File: src/rtl/button_event_decoder_if.sv
// Event bundle between the debounce stage and the control FSMs.
// slave = decoder side (consumes the level, drives strobes); master = consumer/driver side.
interface button_event_decoder_if;
  logic btn_level;
  logic press_pulse;
  logic release_pulse;
  logic long_pulse;
  logic repeat_pulse;
  logic held;
  logic double_pulse;

  modport slave (
    input  btn_level,
    output press_pulse, release_pulse, long_pulse, repeat_pulse, held, double_pulse
  );

  modport master (
    output btn_level,
    input  press_pulse, release_pulse, long_pulse, repeat_pulse, held, double_pulse
  );
endinterface

File: src/rtl/button_event_decoder.sv
// Turns a debounced button level into press/release/long/repeat one-cycle strobes.
// Optional double-click detection is compiled in with `define DOUBLE_CLICK_EN.
module button_event_decoder #(
  parameter int unsigned HOLD_CYCLES   = 50000000,
  parameter int unsigned REPEAT_CYCLES = 10000000,
  parameter int unsigned DCLICK_CYCLES = 15000000,
  parameter int unsigned CNT_W         = 26
) (
  input  logic                   clk,
  input  logic                   rst_n,
  button_event_decoder_if.slave  evt
);

  typedef enum logic [1:0] {IDLE, PRESSED, HELD, REPEAT} state_t;

  localparam logic [CNT_W-1:0] HOLD_LAST   = CNT_W'(HOLD_CYCLES - 1);
  localparam logic [CNT_W-1:0] REPEAT_LAST = CNT_W'(REPEAT_CYCLES - 1);
  localparam logic [CNT_W-1:0] CNT_ONE     = CNT_W'(1);

  if (HOLD_CYCLES < 2 || REPEAT_CYCLES < 2 || DCLICK_CYCLES < 2) begin : g_param_check
    $error("button_event_decoder: cycle parameters must be at least 2");
  end

  state_t           state_q, state_d;
  logic [CNT_W-1:0] cnt_q, cnt_d;
  logic             btn_prev_q;
  logic             press_q, press_d;
  logic             release_q, release_d;
  logic             long_q, long_d;
  logic             repeat_q, repeat_d;
  logic             held_q, held_d;
  logic             rise, fall;

  assign rise = evt.btn_level & ~btn_prev_q;
  assign fall = ~evt.btn_level & btn_prev_q;

  always_comb begin
    state_d   = state_q;
    cnt_d     = cnt_q;
    press_d   = 1'b0;
    release_d = 1'b0;
    long_d    = 1'b0;
    repeat_d  = 1'b0;
    case (state_q)
      IDLE: begin
        if (rise) begin
          state_d = PRESSED;
          cnt_d   = '0;
          press_d = 1'b1;
        end
      end
      PRESSED: begin
        // A fall wins over an expiring counter on the same edge.
        if (fall) begin
          state_d   = IDLE;
          cnt_d     = '0;
          release_d = 1'b1;
        end else if (cnt_q == HOLD_LAST) begin
          state_d = HELD;
          cnt_d   = '0;
          long_d  = 1'b1;
        end else begin
          cnt_d = cnt_q + CNT_ONE;
        end
      end
      HELD, REPEAT: begin
        if (fall) begin
          state_d   = IDLE;
          cnt_d     = '0;
          release_d = 1'b1;
        end else if (cnt_q == REPEAT_LAST) begin
          state_d  = REPEAT;
          cnt_d    = '0;
          repeat_d = 1'b1;
        end else begin
          cnt_d = cnt_q + CNT_ONE;
        end
      end
      default: begin
        state_d = IDLE;
        cnt_d   = '0;
      end
    endcase
    held_d = (state_d != IDLE);
  end

  always_ff @(posedge clk or negedge rst_n) begin
    if (!rst_n) begin
      state_q    <= IDLE;
      cnt_q      <= '0;
      btn_prev_q <= 1'b0;
      press_q    <= 1'b0;
      release_q  <= 1'b0;
      long_q     <= 1'b0;
      repeat_q   <= 1'b0;
      held_q     <= 1'b0;
    end else begin
      state_q    <= state_d;
      cnt_q      <= cnt_d;
      btn_prev_q <= evt.btn_level;
      press_q    <= press_d;
      release_q  <= release_d;
      long_q     <= long_d;
      repeat_q   <= repeat_d;
      held_q     <= held_d;
    end
  end

  assign evt.press_pulse   = press_q;
  assign evt.release_pulse = release_q;
  assign evt.long_pulse    = long_q;
  assign evt.repeat_pulse  = repeat_q;
  assign evt.held          = held_q;

`ifdef DOUBLE_CLICK_EN
  localparam logic [CNT_W-1:0] DCLICK_LAST = CNT_W'(DCLICK_CYCLES - 1);

  logic             win_open_q, win_open_d;
  logic [CNT_W-1:0] win_cnt_q, win_cnt_d;
  logic             dbl_press_q, dbl_press_d;
  logic             double_q, double_d;

  always_comb begin
    win_open_d  = win_open_q;
    win_cnt_d   = win_cnt_q;
    dbl_press_d = dbl_press_q;
    double_d    = 1'b0;
    if (win_open_q) begin
      if (win_cnt_q == DCLICK_LAST) win_open_d = 1'b0;
      else                          win_cnt_d  = win_cnt_q + CNT_ONE;
    end
    if (press_d) begin
      double_d    = win_open_q;
      dbl_press_d = win_open_q;
      if (win_open_q) win_open_d = 1'b0;
    end
    // The release closing a double-click press must not arm a triple click.
    if (release_d) begin
      if (!dbl_press_q) begin
        win_open_d = 1'b1;
        win_cnt_d  = '0;
      end
      dbl_press_d = 1'b0;
    end
  end

  always_ff @(posedge clk or negedge rst_n) begin
    if (!rst_n) begin
      win_open_q  <= 1'b0;
      win_cnt_q   <= '0;
      dbl_press_q <= 1'b0;
      double_q    <= 1'b0;
    end else begin
      win_open_q  <= win_open_d;
      win_cnt_q   <= win_cnt_d;
      dbl_press_q <= dbl_press_d;
      double_q    <= double_d;
    end
  end

  assign evt.double_pulse = double_q;
`else
  assign evt.double_pulse = 1'b0;
`endif

endmodule

File: src/flat_wrapper.sv
// flat-port wrapper written by rule: the top's interface ports become plain ports
module button_event_decoder_flat 
#(
  parameter int unsigned HOLD_CYCLES   = 50000000,
  parameter int unsigned REPEAT_CYCLES = 10000000,
  parameter int unsigned DCLICK_CYCLES = 15000000,
  parameter int unsigned CNT_W         = 26
)
  (clk, rst_n, evt_btn_level, evt_press_pulse, evt_release_pulse, evt_long_pulse, evt_repeat_pulse, evt_held, evt_double_pulse);
  button_event_decoder_if evt_i ();
  input  logic clk;
  input  logic rst_n;
  input wire logic [$bits(evt_i.btn_level)-1:0] evt_btn_level;
  output wire logic [$bits(evt_i.press_pulse)-1:0] evt_press_pulse;
  output wire logic [$bits(evt_i.release_pulse)-1:0] evt_release_pulse;
  output wire logic [$bits(evt_i.long_pulse)-1:0] evt_long_pulse;
  output wire logic [$bits(evt_i.repeat_pulse)-1:0] evt_repeat_pulse;
  output wire logic [$bits(evt_i.held)-1:0] evt_held;
  output wire logic [$bits(evt_i.double_pulse)-1:0] evt_double_pulse;
  assign evt_i.btn_level = evt_btn_level;
  assign evt_press_pulse = evt_i.press_pulse;
  assign evt_release_pulse = evt_i.release_pulse;
  assign evt_long_pulse = evt_i.long_pulse;
  assign evt_repeat_pulse = evt_i.repeat_pulse;
  assign evt_held = evt_i.held;
  assign evt_double_pulse = evt_i.double_pulse;
  button_event_decoder #(.HOLD_CYCLES(HOLD_CYCLES), .REPEAT_CYCLES(REPEAT_CYCLES), .DCLICK_CYCLES(DCLICK_CYCLES), .CNT_W(CNT_W)) u_core (.clk(clk), .rst_n(rst_n), .evt(evt_i));
endmodule
File: config.mk
export PLATFORM = asap7
export DESIGN_NAME = button_event_decoder_flat
export DESIGN_NICKNAME = d
export VERILOG_FILES = /design/src/rtl/button_event_decoder_if.sv /design/src/rtl/button_event_decoder.sv /design/src/flat_wrapper.sv
export SDC_FILE = /design/constraint.sdc
export NUM_CORES = 1
export LEC_CHECK = 0
export BUFFER_PORTS_ARGS = -buffer_cell BUFx2_ASAP7_75t_R
export CAP_MARGIN = 20
export CORE_UTILIZATION = 30
export CORNER = TC
export CTS_BUF_LIST = BUFx2_ASAP7_75t_R BUFx4_ASAP7_75t_R BUFx8_ASAP7_75t_R
export CTS_CLUSTER_DIAMETER = 25
export DETAILED_ROUTE_END_ITERATION = 8
export GPL_ROUTABILITY_DRIVEN = 0
export HOLD_SLACK_MARGIN = 12.0
export MAX_ROUTING_LAYER = M5
export PLACE_DENSITY = 0.51
export RECOVER_POWER = 100
export SETUP_SLACK_MARGIN = 15.0
export SYNTH_ARGS = -nofsm -noshare
export SYNTH_HDL_FRONTEND = slang
export SYNTH_SLANG_ARGS = --single-unit
File: constraint.sdc
# times in ps, capacitances in fF
create_clock -name clk -period 400 [get_ports clk]
set_clock_uncertainty 5 [all_clocks]
set_input_delay 60 -clock clk [delete_from_list [all_inputs] [get_ports clk]]
set_output_delay 60 -clock clk [all_outputs]
set_load 0.5 [all_outputs]
==> impl_results.rst, run 1 <==
.. list-table::
   :header-rows: 1

   * - Metric
     - Value
   * - Outcome
     - completed
   * - Number of max-slew violations in the final report
     - 0
   * - Max Clock Freq
     - roughly 2800 MHz
   * - Async S/R FF share, synth
     - between 90% and 100%
   * - Power per unit of standard cell area
     - just over 5000 mW/mm^2
   * - Die Area
     - 133 sq um
   * - Largest net degree at the start of global routing
     - 35
   * - R2R depth
     - 6
   * - Sequential share of the synthesized area
     - a little under half
   * - Number of distinct standard cells referenced by the synthesized netlist
     - 27
   * - RSZ-0062 raised after global routing
     - no
   * - Clock buffers created by TritonCTS
     - 5
   * - Data arrival time of the critical path
     - ~380 ps
   * - CP required
     - 429 ps
   * - IR Drop Worst-Case VDD
     - 1400 uV
   * - Number of remaining DRC errors
     - 0
   * - Mean instance size in the synthesized netlist
     - 0.150 sq um
   * - WL M2
     - roughly 210 microns
   * - Fin crit period
     - approximately 350 ps
   * - Number of detailed-routing iterations run before antenna repair
     - 3
   * - Library cell with the largest summed area after synthesis
     - DFFASRHQNx1
   * - Initial standard-cell utilization of the core
     - 30.4%
   * - Setup WS pre-CTS
     - between 60 and 70 ps
   * - Wire length per cell
     - 1.61 microns
   * - Netlist area before placement
     - 27.3 sq um
   * - Worst-margin pin slew
     - 150 ps
   * - Count of vias placed by the detailed router
     - about 1800
   * - I/O pin count
     - 9
   * - Via count of the first global-routing pass
     - approximately 1700
   * - Synth warn
     - 1
   * - CTS Root Buffer Type
     - BUFx2
   * - Post-DR vias/cell
     - about 6.1
   * - Hold Path Depth
     - 2
   * - Synth Register Bits
     - 34
   * - Final worst-path cycle share
     - 88.1%
   * - Count of max-cap constraint violations
     - 0
   * - Cell count after synthesis
     - between 150 and 200
   * - Final hold violation count
     - 0
   * - Count of port buffers added during placement
     - 7
   * - Share of layout cells above drive strength 1
     - about a third
   * - Num Clock Sinks
     - 34
   * - Clock transition at the registers of the reported paths
     - about 30 ps
   * - Finish-stage setup viols
     - 0
   * - Initial drt markers
     - roughly 90
   * - Type of the most critical hold path
     - in2reg
   * - Worst setup slack after layout
     - 47.4 ps
   * - Area growth syn-to-layout
     - 14.5%
   * - Category of the worst setup path capture point
     - flip-flop
   * - Overall Global Routing Usage
     - slightly below 6%
   * - Chip height
     - roughly 12 microns
   * - Most used standard cell by instance count after synthesis
     - DFFASRHQNx1
   * - Global-route wire length before repair
     - about 790 microns
   * - Sum of net half-perimeters after detailed placement
     - 325 microns
   * - Post-route ant nets
     - 0
   * - Peak fanout along the critical path
     - 20
   * - Leakage
     - ~22 nW
   * - Final sum of negative setup slack
     - 0 ps
   * - TritonCTS clock tree
     - done
   * - Source-to-sink clock delay at the later pin of the worst-skew pair
     - about 50 ps
   * - Max-slew headroom at the worst pin
     - between 50% and 60%
   * - Ranking of synthesized cells by area
     - DFFASRHQNx1 47%, OA211x2 8.5%, OAI21x1 6.4%, OR3x1 5.1%, OR2x2 4.2%
   * - Yosys top cell area share
     - 47.1%
   * - Antenna diode instance count
     - 0
   * - M3 wire len
     - roughly 230 microns
   * - Post-synth top cells
     - 34 x DFFASRHQNx1, 20 x OA211x2, 16 x OR3x1
   * - Horiz. Die Dim
     - ~12 microns
   * - Startpoint type of the worst setup path
     - flip-flop
   * - M4 Routed Length
     - ~23 microns
   * - Total overflow reported by the global router
     - 0
   * - Post-layout net count
     - approximately 230
   * - Site row count
     - 35
   * - Depth of the CTS H-tree
     - 2
   * - Core box area
     - between 80 and 90 sq um
   * - Worst Setup Path Type
     - reg2reg
   * - Total wire length after detailed routing
     - between 400 and 500 microns
   * - Most common flop cell mapped by yosys
     - DFFASRHQNx1
   * - Buffer depth of the longest clock path
     - 2
cells in the final DEF, fill, tap and decap left out:
cell type and instances:
AO21x1 4, XOR2x2 7, BUFx3 2, TIEHIx1 34, OR4x1 8, NOR3x1 1
OA21x2 8, BUFx8 1, AO21x2 1, OR3x1 16, NAND3x1 1, OA211x2 20
AOI21x1 1, TIELOx1 1, DFFASRHQNx1 34, OAI21x1 15, INVx1 14, AND5x1 2
OR2x2 13, NOR2x1 4, BUFx2 14, AND2x2 4, OR2x4 1, AND3x1 4
NAND2x1 6, OR5x1 4, AND4x1 2
state kept, by name (all words and copies together), names as in the netlist:
name                      count
u_core.evt.repeat_pulse       1
u_core.btn_prev_q             1
u_core.evt.long_pulse         1
u_core.state_q                2
u_core.evt.held               1
u_core.evt.release_pulse      1
u_core.cnt_q                 26
u_core.evt.press_pulse        1
power breakdown:
group	switching, W	internal (W)
registers	0.00000592	0.0000683
logic	0.0000187	0.0000162
clock network	0.0000306	0.0000212
path summary, 6_finish.rpt:
kind	start	end	slack, ps
worst max-delay path	u_core.cnt_q[4]	u_core.cnt_q[16]	47
worst min-delay path	evt_btn_level	u_core.btn_prev_q	25
worst max register to register	u_core.cnt_q[4]	u_core.cnt_q[16]	47
worst min register to register	u_core.state_q[0]	u_core.evt.long_pulse	65
max in group asynchronous	rst_n	u_core.cnt_q[6]	332
min in group asynchronous	rst_n	u_core.cnt_q[16]	28
area by class of cell:
class	instances	area, sq um
clock buffer	6	0.539
fill	450	58.5
inverter	14	0.612
multi-input combinational	122	12.9
sequential	34	12.9
tap	70	2.04
tie	35	1.53
timing repair buffer	11	0.831
critical path, cell delays in order (launching register included):
cell	delay, ps
DFFASRHQNx1	78
OR3x1	46
OR3x1	48
OR3x1	34
BUFx2	45
XOR2x2	49
OA21x2	21
cell families after synthesis:
family	after synthesis	share of synthesized area, %
XOR/XNOR	7	4.11
buffers and inverters	24	5.49
flip-flops	34	47.1
other	2	0.320
AND/OR/NAND/NOR	66	22.9
AO/OA/AOI/OAI	49	20.0
routing by layer:
layer / part of all wire (%) / vias up / track usage (%)
M5: 1.1 / 0 / 1.02
M7: 0 / - / -
M4: 4.9 / 8 / 1.40
M1: - / 693 / -
M2: 45 / 1035 / 11.0
M6: 0 / 0 / -
M3: 48 / 54 / 8.41
stage by stage:
| step | area (sq um) | utilization, % | hold slack, ps | power (W) | cells |
|---|---|---|---|---|---|
| floorplan | 28.8 | - | 33.8 | 0.000108 | 215 |
| global placement | 30.7 | 34.2 | 67.2 | 0.000111 | 285 |
| CTS | 31.3 | 34.9 | 23.1 | 0.000163 | 292 |
| finish | 31.3 | 34.9 | 24.8 | 0.000161 | 292 |
| detailed placement | 30.7 | 34.2 | 67.1 | 0.000111 | 285 |
| global route | 31.3 | 34.9 | 21.0 | 0.000168 | 292 |
timing repair:
| item | in CTS | in global routing |
|---|---|---|
| gates resized for setup | 0 | 0 |
| hold buffers | 1 | 0 |
| hold endpoints to repair | 1 | 0 |
| setup buffers | 0 | 0 |
No activity file was read; power rests on OpenSTA's default activity.
==> run 2: changes to the inputs <==
Settings changed: CORE_UTILIZATION 30 to 35, PLACE_DENSITY 0.51 to 0.56.
==> run 2 against run 1 <==
Sequential power is essentially flat; sequential share of layout area rose by 0.31 points; register-to-register slack is essentially flat; clock power shrank 9.7%; worst hold slack worse by 1.4 ps; largest power group unchanged; critical path type unchanged; highest routed layer unchanged; combinational power hardly changed.
==> impl_results.rst, run 2 (same netlist as run 1, synthesis figures left out) <==
.. list-table::
   :header-rows: 1

   * - Metric
     - Value
   * - Final worst-path cycle share
     - 88.2% (was 88.1%)
   * - CTS Root Buffer Type
     - BUFx2 (unchanged)
   * - Hold Path Depth
     - 2 (unchanged)
   * - Site row count
     - 32 (was 35)
   * - Post-CTS sizing
     - 0 (unchanged)
   * - End of the worst hold path
     - u_core.btn_prev_q (unchanged)
   * - Horiz. Die Dim
     - 10.8 microns (was 11.5 microns)
   * - Placement-stage cell area
     - 30.5 sq um (was 30.7 sq um)
   * - Buffer depth of the longest clock path
     - 2 (unchanged)
   * - Register with the most flip-flops
     - u_core.cnt_q (unchanged)
   * - Top library cells by usage in the layout, fill and taps aside
     - 34 x DFFASRHQNx1, 34 x TIEHIx1, 20 x OA211x2, 16 x OR3x1, 15 x OAI21x1 (unchanged)
   * - Total wire length after detailed routing
     - 464 microns (was 469 microns)
   * - Number of remaining DRC errors
     - 0 (unchanged)
   * - Area growth syn-to-layout
     - 13.7% (was 14.5%)
   * - Leakage
     - 21.5 nW (was 21.6 nW)
   * - Core box area
     - 76.0 sq um (was 89.8 sq um)
   * - Die Area
     - 117 sq um (was 133 sq um)
   * - Global-route wire length before repair
     - 786 microns (was 787 microns)
   * - Register-to-register path setup slack
     - 47 ps (about the same)
   * - Post-layout net count
     - 226 (unchanged)
   * - Startpoint type of the worst setup path
     - flip-flop (unchanged)
   * - Post-DR vias/cell
     - 6.23 (was 6.13)
   * - Depth of the CTS H-tree
     - 2 (unchanged)
   * - Final design utilization
     - 40.9% (was 34.9%)
   * - Worst-margin pin slew
     - 152 ps (was 150 ps)
   * - Chip height
     - 10.8 microns (was 11.5 microns)
   * - Worst Setup Path Type
     - reg2reg (unchanged)
   * - Power per unit of standard cell area
     - 5000 mW/mm^2 (was 5140 mW/mm^2)
   * - Clock transition at the registers of the reported paths
     - 33 ps (was 30 ps)
   * - Final design area excluding fillers
     - 31.1 sq um (was 31.3 sq um)
   * - Total Power
     - 0.000155 W (was 0.000161 W)
   * - Post-route ant nets
     - 0 (unchanged)
   * - Wire length per cell
     - 1.62 microns (was 1.61 microns)
   * - Max Clock Freq
     - 2830 MHz (was 2840 MHz)
   * - Largest net degree at the start of global routing
     - 35 (unchanged)
   * - Clock buffers created by TritonCTS
     - 5 (unchanged)
   * - Critical Path Start
     - u_core.cnt_q[4] (unchanged)
   * - Data arrival time of the critical path
     - 381 ps (about the same)
   * - TritonCTS clock tree
     - done (unchanged)
   * - Sum of net half-perimeters after detailed placement
     - 325 microns (about the same)
   * - Number of max-slew violations in the final report
     - 0 (unchanged)
   * - Initial drt markers
     - 60 (was 92)
   * - Total overflow reported by the global router
     - 0 (unchanged)
   * - Count of port buffers added during placement
     - 7 (unchanged)
   * - I/O pin count
     - 9 (unchanged)
   * - Fin crit period
     - 353 ps (about the same)
   * - Final hold violation count
     - 0 (unchanged)
   * - Reg2reg start
     - u_core.cnt_q[4] (unchanged)
   * - Initial standard-cell utilization of the core
     - 35.9% (was 30.4%)
   * - Max-slew headroom at the worst pin
     - 52.5% (was 53.1%)
   * - Share of layout cells above drive strength 1
     - 32.3% (was 32.0%)
   * - Antenna diode instance count
     - 0 (unchanged)
   * - Category of the worst setup path capture point
     - flip-flop (unchanged)
   * - R2R depth
     - 6 (unchanged)
   * - Number of detailed-routing iterations run before antenna repair
     - 4 (was 3)
   * - Peak fanout along the critical path
     - 20 (unchanged)
   * - Type of the most critical hold path
     - in2reg (unchanged)
   * - RSZ-0062 raised after global routing
     - no (unchanged)
   * - Source-to-sink clock delay at the later pin of the worst-skew pair
     - 52 ps (was 51 ps)
   * - Final sum of negative setup slack
     - 0 ps (unchanged)
   * - Count of max-cap constraint violations
     - 0 (unchanged)
   * - Finish-stage setup viols
     - 0 (unchanged)
   * - Outcome
     - completed (unchanged)
   * - IR Drop Worst-Case VDD
     - 1140 uV (was 1400 uV)
   * - Worst R2R End
     - u_core.cnt_q[16] (unchanged)
   * - Hold Path Origin
     - evt_btn_level (unchanged)
   * - Count of vias placed by the detailed router
     - 1788 (was 1790)
   * - Registers with the highest flip-flop counts
     - u_core.cnt_q (26), u_core.state_q (2) (unchanged)
   * - Overall Global Routing Usage
     - 6.63% (was 5.81%)
   * - CP required
     - 428 ps (was 429 ps)
   * - Largest register FFs
     - 26 (unchanged)
   * - Num Clock Sinks
     - 34 (unchanged)
   * - Via count of the first global-routing pass
     - 1618 (was 1671)
==> run 2: stage by stage <==
stage / hold slack [ps] / setup WS, ps / cells
2_1_floorplan: 33.8 / 93.0 / 215
3_3_place_gp: 67.6 / 69.2 / 279
3_5_place_dp: 67.2 / 65.8 / 279
4_1_cts: 22.0 / 60.5 / 287
5_1_grt: 19.4 / 35.7 / 287
6_report: 23.4 / 47.3 / 287
==> run 2: where the power goes <==
part	leakage, nW	total (W)	internal [W]	switching (W)
clock network	0.443	0.0000467	0.0000141	0.0000326
logic	16.1	0.0000347	0.0000162	0.0000184
registers	4.93	0.0000741	0.0000683	0.00000584
total	21.5	0.000155	0.0000985	0.0000569
==> run 2: layer usage <==
layer	up-vias	GRT usage, %	routed length (microns)
M2	1026	12.4	202
M1	694	-	-
M3	60	9.72	221
M6	0	-	0
M7	-	-	0
M4	8	1.67	33
M5	0	1.18	6
==> run 2: cell type report <==
class / instances / area (sq um)
fill: 403 / 45.0
sequential: 34 / 12.9
multi-input combinational: 122 / 12.9
clock buffer: 5 / 0.365
tap: 64 / 1.87
timing repair buffer: 11 / 0.831
clock inverter: 2 / 0.117
inverter: 14 / 0.612
tie: 35 / 1.53
==> run 2: worst max-delay path by stage <==
stage | end | slack [ps] | cells after the start
5_1_grt | u_core.cnt_q[16] | 36 | 6
3_5_place_dp | u_core.cnt_q[25] | 66 | 5
4_1_cts | u_core.cnt_q[25] | 61 | 5
2_1_floorplan | u_core.cnt_q[10] | 93 | 6
6_report | u_core.cnt_q[16] | 47 | 6
3_3_place_gp | u_core.cnt_q[25] | 69 | 5
==> run 2: critical path: stages (launching register included) <==
cell and delay (ps):
DFFASRHQNx1 79, OR3x1 47, OR3x1 48, OR3x1 34, BUFx2 48, XOR2x2 48, OA21x2 21
==> run 2: timing repair <==
action	CTS	global route
hold buffers	1	0
setup buffers	0	0
endpoints found under the hold margin	1	0
==> run 3: changes to the inputs <==
Settings changed: CORE_ASPECT_RATIO set to 0.9, CTS_BUF_LIST BUFx2_ASAP7_75t_R BUFx4_ASAP7_75t_R BUFx8_ASAP7_75t_R to BUFx16f_ASAP7_75t_R.
==> run 3 against run 2 <==
First-iteration DRC count down 1.7%; via count unchanged; non-clock buffer count down 2; utilization up 1.9 points; total power up 55%; maximum frequency down 2.8%; sequential power up 1%; global-route usage about the same; critical path depth unchanged; clock-buffer cell count unchanged; die area about the same; critical endpoint unchanged.
==> impl_results.rst, run 3 (same netlist as run 1, synthesis figures left out) <==
.. list-table::
   :header-rows: 1

   * - Metric
     - Value
   * - Outcome
     - completed (unchanged)
   * - Largest register FFs
     - 26 (unchanged)
   * - Core box area
     - 75.2 sq um (was 76.0 sq um)
   * - Sequential share of power
     - 31.1% (was 47.7%)
   * - Post-CTS Setup Bufs
     - 0 (unchanged)
   * - Initial drt markers
     - 59 (was 60)
   * - Final hold violation count
     - 0 (unchanged)
   * - Clock transition at the registers of the reported paths
     - 10 ps (was 33 ps)
   * - Overall Global Routing Usage
     - 6.68% (was 6.63%)
   * - Critical Path Start
     - u_core.cnt_q[0] (was u_core.cnt_q[4])
   * - Power per unit of standard cell area
     - 7510 mW/mm^2 (was 5000 mW/mm^2)
   * - Chip height
     - 10.4 microns (was 10.8 microns)
   * - Total Power
     - 0.000242 W (was 0.000155 W)
   * - Filler Cells Inserted
     - 367 (was 403)
   * - Max Clock Freq
     - 2760 MHz (was 2830 MHz)
   * - Number of detailed-routing iterations run before antenna repair
     - 2 (was 4)
   * - Combinational power share
     - 14.4% (was 22.3%)
   * - Clock buffers created by TritonCTS
     - 5 (unchanged)
   * - IR Drop Worst-Case VDD
     - 2490 uV (was 1140 uV)
   * - Die Area
     - 117 sq um (about the same)
   * - RSZ-0062 raised after global routing
     - no (unchanged)
   * - Number of hold buffers added after CTS
     - 0 (was 1)
   * - Net switching power figure
     - 0.0000681 W (was 0.0000569 W)
   * - Leakage
     - 23.7 nW (was 21.5 nW)
   * - Source-to-sink clock delay at the later pin of the worst-skew pair
     - 40 ps (was 52 ps)
   * - Post-layout net count
     - 224 (was 226)
   * - Post-DR vias/cell
     - 6.34 (was 6.23)
   * - Number of max-slew violations in the final report
     - 0 (unchanged)
   * - M3 wire len
     - 220 microns (was 221 microns)
   * - Share of layout cells above drive strength 1
     - 32.0% (was 32.3%)
   * - Worst Setup Path Type
     - reg2reg (unchanged)
   * - M4 Routed Length
     - 31 microns (was 33 microns)
   * - Area taken by flip-flops and latches
     - 12.9 sq um (unchanged)
   * - Post-CTS sizing
     - 0 (unchanged)
   * - Finish-stage setup viols
     - 0 (unchanged)
   * - Data arrival time of the critical path
     - 379 ps (was 381 ps)
   * - Count of vias placed by the detailed router
     - 1788 (unchanged)
   * - Register with the most flip-flops
     - u_core.cnt_q (unchanged)
   * - Type of the most critical hold path
     - in2reg (unchanged)
   * - Post-route ant nets
     - 0 (unchanged)
   * - Final worst-path cycle share
     - 90.7% (was 88.2%)
   * - Final design area excluding fillers
     - 32.1 sq um (was 31.1 sq um)
   * - Largest net degree at the start of global routing
     - 35 (unchanged)
   * - Total area of multi-input combinational cells
     - 12.9 sq um (unchanged)
   * - Peak fanout along the critical path
     - 20 (unchanged)
   * - CP required
     - 416 ps (was 428 ps)
   * - Via count of the first global-routing pass
     - 1701 (was 1618)
   * - Horiz. Die Dim
     - 11.3 microns (was 10.8 microns)
   * - Setup WS pre-CTS
     - 53.7 ps (was 65.8 ps)
   * - Placement-stage cell area
     - 30.4 sq um (was 30.5 sq um)
   * - Switching fraction of total power
     - 28.2% (was 36.6%)
   * - WL M2
     - 205 microns (was 202 microns)
   * - Global-route wire length before repair
     - 774 microns (was 786 microns)
   * - Fin crit period
     - 363 ps (was 353 ps)
   * - Count of port buffers added during placement
     - 7 (unchanged)
   * - Worst-margin pin slew
     - 153 ps (was 152 ps)
   * - I/O pin count
     - 9 (unchanged)
   * - Count of max-cap constraint violations
     - 0 (unchanged)
   * - Worst setup slack after layout
     - 37.3 ps (was 47.3 ps)
   * - TritonCTS clock tree
     - done (unchanged)
   * - Top library cells by usage in the layout, fill and taps aside
     - 34 x DFFASRHQNx1, 34 x TIEHIx1, 20 x OA211x2, 16 x OR3x1, 15 x OAI21x1 (unchanged)
   * - Final sum of negative setup slack
     - 0 ps (unchanged)
   * - Worst slack on hold paths
     - 24.6 ps (was 23.4 ps)
   * - Max-slew headroom at the worst pin
     - 52.2% (was 52.5%)
   * - Pint
     - 0.000173 W (was 0.0000985 W)
   * - Reg2reg start
     - u_core.cnt_q[0] (was u_core.cnt_q[4])
   * - Area growth syn-to-layout
     - 17.6% (was 13.7%)
   * - Buffer depth of the longest clock path
     - 2 (unchanged)
   * - Power share of the clock group
     - 54.5% (was 30.0%)
   * - Category of the worst setup path capture point
     - flip-flop (unchanged)
   * - Site row count
     - 30 (was 32)
   * - Initial standard-cell utilization of the core
     - 36.3% (was 35.9%)
   * - Total overflow reported by the global router
     - 0 (unchanged)
   * - Num Clock Sinks
     - 34 (unchanged)
   * - Total wire length after detailed routing
     - 463 microns (was 464 microns)
   * - Registers with the highest flip-flop counts
     - u_core.cnt_q (26), u_core.state_q (2) (unchanged)
   * - Number of remaining DRC errors
     - 0 (unchanged)
   * - Startpoint type of the worst setup path
     - flip-flop (unchanged)
   * - Depth of the CTS H-tree
     - 2 (unchanged)
   * - CTS Root Buffer Type
     - BUFx16f (was BUFx2)
   * - Antenna diode instance count
     - 0 (unchanged)
   * - Sum of net half-perimeters after detailed placement
     - 322 microns (was 325 microns)
   * - Hold Path Origin
     - evt_btn_level (unchanged)
   * - Wire length per cell
     - 1.64 microns (was 1.62 microns)
==> run 3: cell types whose count changed in the layout (fill, tap and decap cells not counted), sizes merged <==
| cell | previous run | this run |
|---|---|---|
| INV | 16 | 17 |
| BUF | 16 | 14 |
==> run 3: power groups by stage <==
stage          clock network, W  registers [W]  logic [W]
6_report               0.000132      0.0000752  0.0000347
5_1_grt                0.000137      0.0000755  0.0000372
4_1_cts                0.000133      0.0000752  0.0000348
2_1_floorplan                 0      0.0000756  0.0000325
3_5_place_dp                  0      0.0000762  0.0000345
3_3_place_gp                  0      0.0000761  0.0000347
==> run 3: cell type report <==
type / count / share of cell area, %
timing repair buffer: 9 / 2.27
multi-input combinational: 122 / 40.0
tie: 35 / 4.76
tap: 60 / 5.44
clock buffer: 5 / 4.99
clock inverter: 3 / 0.544
inverter: 14 / 1.90
sequential: 34 / 40.1
==> run 3: worst max-delay path, stage by stage (launching register included) <==
cell and delay (ps):
DFFASRHQNx1 71, OR4x1 50, AO21x1 54, OR3x1 41
BUFx2 46, XOR2x2 48, OA21x2 21
==> run 3: per-stage QoR <==
step	util (%)	std cells
floorplan	-	215
global placement	40.4	274
detailed placement	40.4	274
CTS	42.8	282
global route	42.7	282
finish	42.7	282
==> run 3: layer usage <==
layer / GRT usage (%) / share of wire, %
M7: - / 0
M6: - / 0
M5: 1.20 / 1.1
M4: 1.72 / 6.7
M3: 10.1 / 48
M2: 12.1 / 44
==> run 3: worst paths after layout <==
kind,end,slack (ps),cells past startpoint
min,u_core.btn_prev_q,25,1
min reg2reg,u_core.evt.long_pulse,68,2
min in group asynchronous,u_core.cnt_q[24],42,1
max in group asynchronous,u_core.cnt_q[1],317,1
max reg2reg,u_core.cnt_q[16],37,6
max,u_core.cnt_q[16],37,6
